--- src/rtl/uart_tx_fifo_drain.sv ---
// UART transmitter that pops words from a show-ahead FIFO and shifts each one out
// as a start / data (LSB first) / optional parity / stop frame.
module uart_tx_fifo_drain #(
   parameter int unsigned BAUD_DIV  = 868,
   parameter int unsigned DATA_BITS = 8,
   parameter int unsigned PARITY    = 0,
   parameter int unsigned STOP_BITS = 1
) (
   input  logic                 clk,
   input  logic                 rst,
   input  logic                 en,
   input  logic                 fifo_empty,
   input  logic [DATA_BITS-1:0] fifo_data,
   output logic                 fifo_ren,
   output logic                 tx,
   output logic                 busy
);

   typedef enum logic [2:0] {IDLE, START, DATA, PAR_BIT, STOP} state_t;

   localparam logic [15:0] BAUD_LAST  = 16'(BAUD_DIV - 1);
   localparam logic [3:0]  LAST_DATA  = 4'(DATA_BITS - 1);
   localparam logic [3:0]  LAST_STOP  = 4'(STOP_BITS - 1);
   localparam logic        HAS_PARITY = (PARITY != 0);

   state_t               state_reg, state_next;
   logic [15:0]          baud_cnt_reg, baud_cnt_next;
   logic [3:0]           bit_idx_reg, bit_idx_next;
   logic [DATA_BITS-1:0] word_reg, word_next;
   logic [DATA_BITS-1:0] shift_reg, shift_next;
   logic                 tx_reg, tx_next;
   logic                 ren_reg, ren_next;
   logic                 busy_reg, busy_next;
   logic                 bit_end;
   logic                 parity_bit;

   assign bit_end    = (baud_cnt_reg == BAUD_LAST);
   // Parity comes from the word captured at pop time; the FIFO head has moved on by then.
   assign parity_bit = (PARITY == 1) ? ~^word_reg : ^word_reg;

   always_ff @(posedge clk) begin
      if (rst) begin
         state_reg    <= IDLE;
         baud_cnt_reg <= '0;
         bit_idx_reg  <= '0;
         word_reg     <= '0;
         shift_reg    <= '0;
         tx_reg       <= 1'b1;
         ren_reg      <= 1'b0;
         busy_reg     <= 1'b0;
      end else begin
         state_reg    <= state_next;
         baud_cnt_reg <= baud_cnt_next;
         bit_idx_reg  <= bit_idx_next;
         word_reg     <= word_next;
         shift_reg    <= shift_next;
         tx_reg       <= tx_next;
         ren_reg      <= ren_next;
         busy_reg     <= busy_next;
      end
   end

   always_comb begin
      state_next    = state_reg;
      baud_cnt_next = bit_end ? 16'd0 : baud_cnt_reg + 16'd1;
      bit_idx_next  = bit_idx_reg;
      word_next     = word_reg;
      shift_next    = shift_reg;
      tx_next       = tx_reg;
      ren_next      = 1'b0;
      busy_next     = busy_reg;

      case (state_reg)
         IDLE: begin
            baud_cnt_next = '0;
            bit_idx_next  = '0;
            tx_next       = 1'b1;
            busy_next     = 1'b0;
            if (en && !fifo_empty) begin
               word_next  = fifo_data;
               shift_next = fifo_data;
               ren_next   = 1'b1;
               busy_next  = 1'b1;
               tx_next    = 1'b0;
               state_next = START;
            end
         end
         START: begin
            if (bit_end) begin
               tx_next      = shift_reg[0];
               shift_next   = shift_reg >> 1;
               bit_idx_next = '0;
               state_next   = DATA;
            end
         end
         DATA: begin
            if (bit_end) begin
               if (bit_idx_reg == LAST_DATA) begin
                  bit_idx_next = '0;
                  if (HAS_PARITY) begin
                     tx_next    = parity_bit;
                     state_next = PAR_BIT;
                  end else begin
                     tx_next    = 1'b1;
                     state_next = STOP;
                  end
               end else begin
                  bit_idx_next = bit_idx_reg + 4'd1;
                  tx_next      = shift_reg[0];
                  shift_next   = shift_reg >> 1;
               end
            end
         end
         PAR_BIT: begin
            if (bit_end) begin
               tx_next      = 1'b1;
               bit_idx_next = '0;
               state_next   = STOP;
            end
         end
         STOP: begin
            // bit_idx doubles as the stop-bit counter here.
            if (bit_end) begin
               if (bit_idx_reg == LAST_STOP) begin
                  bit_idx_next = '0;
                  busy_next    = 1'b0;
                  state_next   = IDLE;
               end else begin
                  bit_idx_next = bit_idx_reg + 4'd1;
               end
            end
         end
         default: begin
            state_next = IDLE;
            tx_next    = 1'b1;
            busy_next  = 1'b0;
         end
      endcase
   end

   assign tx       = tx_reg;
   assign fifo_ren = ren_reg;
   assign busy     = busy_reg;

endmodule

--- config.mk ---
export PLATFORM = asap7
export DESIGN_NAME = uart_tx_fifo_drain
export DESIGN_NICKNAME = d
export VERILOG_FILES = /design/src/rtl/uart_tx_fifo_drain.sv
export SDC_FILE = /design/constraint.sdc
export NUM_CORES = 1
export LEC_CHECK = 0
export ABC_AREA = 1
export BUFFER_PORTS_ARGS = -buffer_cell BUFx4_ASAP7_75t_R
export CORE_MARGIN = 1
export CORE_UTILIZATION = 55
export CORNER = TC
export DETAILED_ROUTE_END_ITERATION = 8
export PLACE_DENSITY = 0.72
export SLEW_MARGIN = 20
export SYNTH_ARGS = -nofsm -noshare
export SYNTH_HDL_FRONTEND = slang
export SYNTH_SLANG_ARGS = --single-unit
--- constraint.sdc ---
# times in ps, capacitances in fF
create_clock -name clk -period 710 [get_ports clk]
set_clock_uncertainty 20 [all_clocks]
set_input_delay 71 -clock clk [delete_from_list [all_inputs] [get_ports clk]]
set_output_delay 71 -clock clk [all_outputs]
set_load 1 [all_outputs]
==> flow_summary.ini, run 1 <==
[logic_synthesis]
ys_ff_latch = 34
synth_fp_nets = 279
synth.distinct_cells = 26
synth_cells = 267
synth-seq-area-share_pct = 30.6
yosys_warnings = 1
async_flop_share_pct = 0
netlist_area_sq_um = 32.4
syn_area_per_cell_sq_um = 0.122
synth_ff_type = DFFHQNx1

[cts]
cts_setup_buffers = 0
clk_latency_ps = 51
cts_hold_buf = 0
path_clk_slew_ps = 30
cts-root-buf = BUFx2
clockBufferDepth = 2
h-tree-depth = 2
ctsResizeCount = 0
cts_tree = done
numCtsBuffers = 5
cts.sinks = 34

[placed_design]
dp_hpwl_microns = 341
post_dp_cell_area_sq_um = 34.6
gp_congestion = 0.534
numPortBuffers = 14

[critical_path]
worst-endpoint-required_ps = 726
crit_path_max_incr_delay_ps = 85
slowest_stage = DFFHQNx1
crit_top_cell = NAND2x2
worst-path-max-fanout = 17
crit_chain = NAND2x2 > AND2x4 > NAND2x2 > AO21x2 > AO21x1 > AOI21x1
cp-end-kind = flip-flop
crit_arrival_ps = 337
worstSetupPathType = flip-flop to flip-flop
startpoint_type = flip-flop

[timing]
worstMarginPinSlew_ps = 91.7
rsz0062_at_grt = false
fmax_mhz = 3120
slew_violations = 0
hold_viol = 0
maxSlewHeadroom_pct = 71.3
setup_viol = 0
tns_ps = 0
min_period_ps = 321
finalCritPeriodShare_pct = 45.2

[power_and_ir_drop]
powerDensity_nw_per_um2 = 3330
irDropWorstVdd_uv = 858
cellLeakagePower_nw = 28.7

[drt]
m3_length_microns = 223
vias = 1992
m4_length_microns = 27
wl_per_cell_microns = 1.30
dr.pass1.iters = 3
avgViaCountPerCell = 5.93
wirelength_microns = 438
ant_nets = 0
highest_layer = M5
drc = 0
m2Wirelength_microns = 172
drt-initial-drc-count = 2

[finish]
drive_gt1_share_pct = 19.3
fill_cells = 330
syn2layout_area_growth_pct = 8.22
diodes = 0
stdcell_area_sq_um = 35.1
largest_reg_flops = 16
nNetsFinal = 292

[worst_hold_path]
hold_class = primary input to flip-flop

[floorplan]
die_w_microns = 9.68
num_io_pins = 15
fp.dieH_microns = 9.68
num_rows = 28
core_area_sq_um = 57.6
dieArea_sq_um = 93.7
start_util_pct = 56.4

[global_routing]
grt_usage_pct = 6.57
grt_overflow = 0
grt_max_degree = 19
grt_pass1_wl_microns = 783
grt_pass1_vias = 1956

[flow_run]
max-cap-violations = 0

[outcome]
status = complete, no violations
-- critical path, delay by kind of cell (launching register included) --
family / cells / cell delay (ps)
AOI/OAI and AO/OA: 3 / 107
and+or+nand+nor: 3 / 90
DFF: 1 / 85
-- layout by cell type (no fill, tap or decap), types with 2 or more instances in the layout --
| cell | synthesis | layout |
|---|---|---|
| INVx2 | 4 | 4 |
| OAI21x1 | 22 | 22 |
| NAND2x2 | 4 | 4 |
| BUFx2 | 2 | 7 |
| XOR2x2 | 3 | 3 |
| INVx1 | 34 | 34 |
| NAND2x1 | 39 | 39 |
| AND2x2 | 12 | 12 |
| INVx3 | 2 | 2 |
| AND3x1 | 10 | 10 |
| OR3x1 | 3 | 3 |
| NAND3x1 | 19 | 19 |
| AO21x2 | 2 | 2 |
| DFFHQNx1 | 34 | 34 |
| NOR2x1 | 28 | 28 |
| BUFx4 | 0 | 14 |
| AOI21x1 | 22 | 22 |
| AO21x1 | 14 | 14 |
-- layer usage --
| metal | global-route usage, % | up-vias |
|---|---|---|
| M1 | - | 874 |
| M2 | 13.9 | 1049 |
| M3 | 13.5 | 55 |
| M4 | 2.21 | 14 |
| M5 | 2.21 | 0 |
| M6 | 0 | 0 |
| M7 | 0 | - |
-- synthesized netlist by cell type (all sizes together) (3+ instances only) --
library cell	count	area share, %
AND2	13	3.7
AND3	10	2.7
AO21	16	4.4
AOI21	22	7.9
BUF	8	2.8
DFFHQN	34	31
INV	40	5.8
NAND2	43	12
NAND3	19	9.4
NOR2	29	8.0
OAI21	22	7.9
OR3	3	0.81
XOR2	3	1.5
-- cell type report --
class / instances / area (sq um) / share of cell area [%]
well taps: 56 / 1.63 / 4.65
repair buffers: 14 / 1.43 / 4.07
multi-input cells: 185 / 19.8 / 56.3
flip-flops and latches: 34 / 9.91 / 28.2
clock buffers: 7 / 0.510 / 1.45
inverters: 40 / 1.87 / 5.32
-- metrics by stage --
step,hold WS [ps],power [mW],utilization (%),cells,worst slack (ps)
2_1_floorplan,42.9,0.0898,-,267,432
3_3_place_gp,45.1,0.0921,60.1,329,395
3_5_place_dp,45.7,0.0922,60.1,329,392
4_1_cts,29.7,0.118,61.0,336,390
5_1_grt,28.0,0.121,61.0,336,380
6_report,31.8,0.117,61.0,336,389
-- kinds of logic after synthesis --
kind of cell	count (synthesis)	share of synthesized area, %
buf+inv	48	8.54
flops	34	30.6
xor+xnor	3	1.48
simple gates	119	38.1
compound gates	63	21.3
-- worst paths after layout --
path / from / endpoint / slack, ps / depth (start not counted)
max reg2reg: state_reg[1]$_SDFFE_PP0P_ / shift_reg[0]$_SDFFE_PP0P_ / 389 / 6
min reg2reg: tx$_SDFFE_PP1P_ / tx$_SDFFE_PP1P_ / 45 / 2
max: state_reg[1]$_SDFFE_PP0P_ / shift_reg[0]$_SDFFE_PP0P_ / 389 / 6
min: fifo_data[7] / shift_reg[7]$_SDFFE_PP0P_ / 32 / 3
-- where the power goes --
part / internal (mW) / switching [mW] / leakage (nW) / total, mW
clock network: 0.00995 / 0.0176 / 0.477 / 0.0275
registers: 0.0600 / 0.00239 / 7.50 / 0.0624
logic: 0.0101 / 0.0170 / 20.7 / 0.0271
total: 0.0801 / 0.0370 / 28.7 / 0.117
No activity file was read; power rests on OpenSTA's default activity.
==> run 2: changes to the inputs <==
Settings changed: PLACE_DENSITY 0.72 to 0.75.
Clock period 710 ps to 290 ps, I/O delays scaled along.
==> run 2 against run 1 <==
Against the previous run: sequential power up 140%; die area stayed put; count of clock-buffer cells in the layout increased by 1; design area rose by 8.6%; routed wire length grew 11%; flip-flop and latch count stayed put; first-iteration DRC count grew to 3.0 times the previous value; largest power group unchanged; critical endpoint is now shift_reg[6]$_SDFFE_PP0P_; non-clock buffer count rose by 26; maximum frequency rose by 14%; worst setup slack worse by 380 ps; sequential share of layout area decreased by 2.2 points; hold slack lost 28 ps.
==> flow_summary.ini, run 2 (synthesized netlist as in run 1, its figures left out) <==
[cts]
numCtsBuffers = 5
h-tree-depth = 2
clk_latency_ps = 53
path_clk_slew_ps = 35
cts_tree = done
cts.sinks = 34
cts-root-buf = BUFx2
clockBufferDepth = 2

[placed_design]
gp_congestion = 0.559
dp_hpwl_microns = 375
dpl.cell_count = 349
numPortBuffers = 14

[worst_hold_path]
hold_class = primary input to flip-flop

[drt]
avgViaCountPerCell = 5.85
ant_nets = 0
vias = 2123
wirelength_microns = 486
wl_per_cell_microns = 1.34
drc = 0
dr.pass1.iters = 3
drt-initial-drc-count = 6

[finish]
largest_reg_flops = 16
diodes = 0
syn2layout_area_growth_pct = 17.5
final_cell_mix = 39 x NAND2x1, 34 x INVx1, 32 x DFFHQNx1
nNetsFinal = 318
final_cells = 363
drive_gt1_share_pct = 27.0
final_common_cell = NAND2x1

[critical_path]
crit_family = compound AO/OA/AOI/OAI gates
worst-endpoint-required_ps = 308
crit_chain = NAND2x2 > AND2x4 > NAND2x2 > AO21x2 > AO21x1 > AOI21x1
cp_num_buf_inv = 0
crit_arrival_ps = 300
cp-end-kind = flip-flop
startpoint_type = flip-flop
slowest_stage = DFFHQNx2
worstSetupPathType = flip-flop to flip-flop
worst-path-max-fanout = 15
crit_top_cell = NAND2x2
crit_path_max_incr_delay_ps = 85

[floorplan]
core_area_sq_um = 57.6
start_util_pct = 56.4
die_w_microns = 9.68
num_rows = 28
num_io_pins = 15
fp.dieH_microns = 9.68
dieArea_sq_um = 93.7

[global_routing]
top_usage_layer = M3
grt_overflow = 0
grt_use_m2_pct = 14.6
gr-usage-m3_pct = 15.3
grt_max_degree = 19
grt_pass1_wl_microns = 843
grt_util_m4_pct = 1.98
grt_pass1_vias = 2113
grt_usage_pct = 7.16

[power_and_ir_drop]
powerDensity_nw_per_um2 = 9140
irDropWorstVdd_uv = 2010
cellLeakagePower_nw = 34.9
p_total_uw = 348

[timing]
tns_ps = 0
timing.hold.ws_ps = 4.01
slew_violations = 0
setup_viol = 0
hold_viol = 0
maxSlewHeadroom_pct = 73.8
worstMarginPinSlew_ps = 83.8
fmax_mhz = 3540
finalCritPeriodShare_pct = 97.5
min_period_ps = 283

[flow_run]
max-cap-violations = 0

[outcome]
status = complete, no violations
==> run 2: power by group <==
group,internal (mW),switching (mW)
logic,0.0296,0.0442
registers,0.147,0.00486
clock network,0.0723,0.0505
total,0.249,0.0996
==> run 2: worst paths after layout <==
kind | start | endpoint | slack, ps | cells past startpoint
worst max-delay path | state_reg[1]$_SDFFE_PP0P_ | shift_reg[6]$_SDFFE_PP0P_ | 7 | 6
worst min-delay path | fifo_data[7] | shift_reg[7]$_SDFFE_PP0P_ | 4 | 4
worst max register to register | state_reg[1]$_SDFFE_PP0P_ | shift_reg[6]$_SDFFE_PP0P_ | 7 | 6
worst min register to register | tx$_SDFFE_PP1P_ | tx$_SDFFE_PP1P_ | 44 | 2
==> run 2: per-stage QoR <==
stage	utilization, %	instance area (sq um)	setup WS [ps]
floorplan	-	32.4	11.6
global placement	63.2	36.4	7.67
CTS	65.5	37.7	0.0775
detailed placement	63.2	36.4	4.19
finish	66.2	38.1	7.27
global route	66.2	38.1	-0.226
==> run 2: worst register-to-register path, stage delays in order, from the launching register on <==
cell and delay, ps:
DFFHQNx2 85, NAND2x2 27, AND2x4 27, NAND2x2 11, AO21x2 50, AO21x1 36
AOI21x1 13
==> run 2: area by class of cell <==
type	instances	area, sq um
clock buffer	8	1.12
fill	330	19.4
multi-input combinational	185	19.8
sequential	34	9.94
inverter	40	1.88
tap	56	1.63
timing repair buffer	40	3.79
==> run 2: repair_timing <==
item | CTS | global route
endpoints found under the hold margin | 16 | 0
setup endpoints to repair | 0 | 20
hold buffers | 2 | 0
setup buffers | 0 | 4
resized for setup | 0 | 5
==> run 2: per-layer routing <==
metal / share of wire [%] / vias up / wire length, microns
M5: 3.3 / 0 / 16
M1: - / 927 / -
M7: 0 / - / 0
M6: 0 / 0 / 0
M3: 53 / 48 / 258
M2: 39 / 1128 / 188
M4: 4.5 / 20 / 22
==> run 3: changes to the inputs <==
Settings changed: CAP_MARGIN set to 20, CORE_ASPECT_RATIO set to 0.9.
==> run 3 against run 2 <==
Against the previous run: worst setup slack improved by 3.3 ps; critical path depth did not move; combinational power fell by 0.7%; core utilization rose by 0.28 points; register-to-register slack improved by 3 ps; non-clock buffer count rose by 2; sequential power barely moved; final cell count fell by 0.55%; clock power fell by 40%; first-iteration DRC count rose to 5.8 times the previous value; routed wire length fell by 2.3%; sequential share of layout area rose by 0.35 points; largest power group unchanged.
==> flow_summary.ini, run 3 (synthesized netlist as in run 1, its figures left out) <==
[worst_hold_path]
hold_class = primary input to flip-flop

[finish]
syn2layout_area_growth_pct = 15.8
nNetsFinal = 320
largest_reg_flops = 16
final_cell_mix = 39 x NAND2x1, 34 x INVx1, 33 x DFFHQNx1
drive_gt1_share_pct = 27.2
final_common_cell = NAND2x1
post-route-util_pct = 66.5
diodes = 0

[drt]
wl_per_cell_microns = 1.32
drc = 0
wirelength_microns = 475
ant_nets = 0
dr.pass1.iters = 3
drt-initial-drc-count = 35
vias = 2110
avgViaCountPerCell = 5.84

[timing]
timing.hold.ws_ps = 3.16
worstMarginPinSlew_ps = 71.8
fmax_mhz = 3580
final.setup.worst_slack_ps = 10.6
slew_violations = 0
tns_ps = 0
min_period_ps = 279
maxSlewHeadroom_pct = 77.5
setup_viol = 0
finalCritPeriodShare_pct = 96.3
rsz0062_at_grt = false
hold_viol = 0

[floorplan]
fp.dieH_microns = 9.29
num_rows = 26
num_io_pins = 15
start_util_pct = 57.4
die_w_microns = 10.1
dieArea_sq_um = 93.7
core_area_sq_um = 56.5

[cts]
cts.sinks = 34
clk_latency_ps = 52
numCtsBuffers = 5
cts_tree = done
cts-root-buf = BUFx2
h-tree-depth = 2
clockBufferDepth = 2
path_clk_slew_ps = 34

[placed_design]
numPortBuffers = 14
dp_hpwl_microns = 375
gp_congestion = 0.554
pre_cts_slack_ps = 4.63

[outcome]
status = complete, no violations

[global_routing]
grt_pass1_vias = 2037
grt_pass1_wl_microns = 817
grt_usage_pct = 6.72
grt_overflow = 0
grt_max_degree = 19

[power_and_ir_drop]
switching_share_pct = 32.4
comb_power_share_pct = 24.5
switching_power_uw = 96.8
clockPowerShare_pct = 24.6
cellLeakagePower_nw = 34.1
powerDensity_nw_per_um2 = 7960
irDropWorstVdd_uv = 1760
p_total_uw = 299
p_int_uw = 202
power_frac_seq_pct = 50.9

[critical_path]
worstSetupPathType = flip-flop to flip-flop
startpoint_type = flip-flop
crit_arrival_ps = 298
cp-end-kind = flip-flop
regToRegSetupSlack_ps = 11
worst-path-max-fanout = 15
worst-endpoint-required_ps = 308

[flow_run]
max-cap-violations = 0
-- run 3: path summary, 6_finish.rpt --
path | startpoint | to | cells after the start
worst max register to register | state_reg[1]$_SDFFE_PP0P_ | shift_reg[1]$_SDFFE_PP0P_ | 6
worst min-delay path | fifo_data[2] | shift_reg[2]$_SDFFE_PP0P_ | 5
worst max-delay path | state_reg[1]$_SDFFE_PP0P_ | shift_reg[1]$_SDFFE_PP0P_ | 6
worst min register to register | tx$_SDFFE_PP1P_ | tx$_SDFFE_PP1P_ | 2
-- run 3: what timing repair did --
item,in CTS,in global routing
hold buffers,2,0
resized for setup,0,2
setup buffers,0,5
endpoints found under the hold margin,16,0
setup endpoints to repair,0,18
-- run 3: area by class of cell --
| class | instances | area (sq um) |
|---|---|---|
| clock buffers | 7 | 0.510 |
| clock inverters | 1 | 0.0729 |
| fillers | 326 | 18.9 |
| inverters | 40 | 1.88 |
| multi-input cells | 185 | 19.8 |
| flip-flops and latches | 34 | 9.93 |
| well taps | 52 | 1.52 |
| repair buffers | 42 | 3.91 |
-- run 3: per-stage QoR --
| step | area, sq um | cells |
|---|---|---|
| finish | 37.6 | 361 |
| global route | 37.6 | 361 |
| global placement | 36.4 | 346 |
| floorplan | 32.4 | 267 |
| detailed placement | 36.4 | 346 |
| CTS | 37.1 | 356 |
-- run 3: per-layer routing --
metal / routed length, microns / part of all wire [%] / global-route usage [%] / vias to the layer above
M3: 241 / 51 / 13.8 / 61
M7: 0 / 0 / 0 / -
M2: 191 / 40 / 14.4 / 1101
M4: 24 / 5.1 / 1.99 / 17
M1: - / - / - / 931
M6: 0 / 0 / 0 / 0
M5: 17 / 3.6 / 2.38 / 0
-- run 3: power groups by stage --
stage               sequential (mW)  clock, mW  combinational [mW]
global route                  0.152     0.0793              0.0772
CTS                           0.152     0.0746              0.0726
finish                        0.152     0.0735              0.0734
detailed placement            0.159          0              0.0720
global placement              0.158          0              0.0714
floorplan                     0.157          0              0.0629
-- run 3: worst max-delay path: stages (launching register included) --
cell,delay (ps)
DFFHQNx2,85
NAND2x2,27
AND2x4,27
NAND2x2,10
AO21x2,50
AO21x1,32
AOI21x1,13
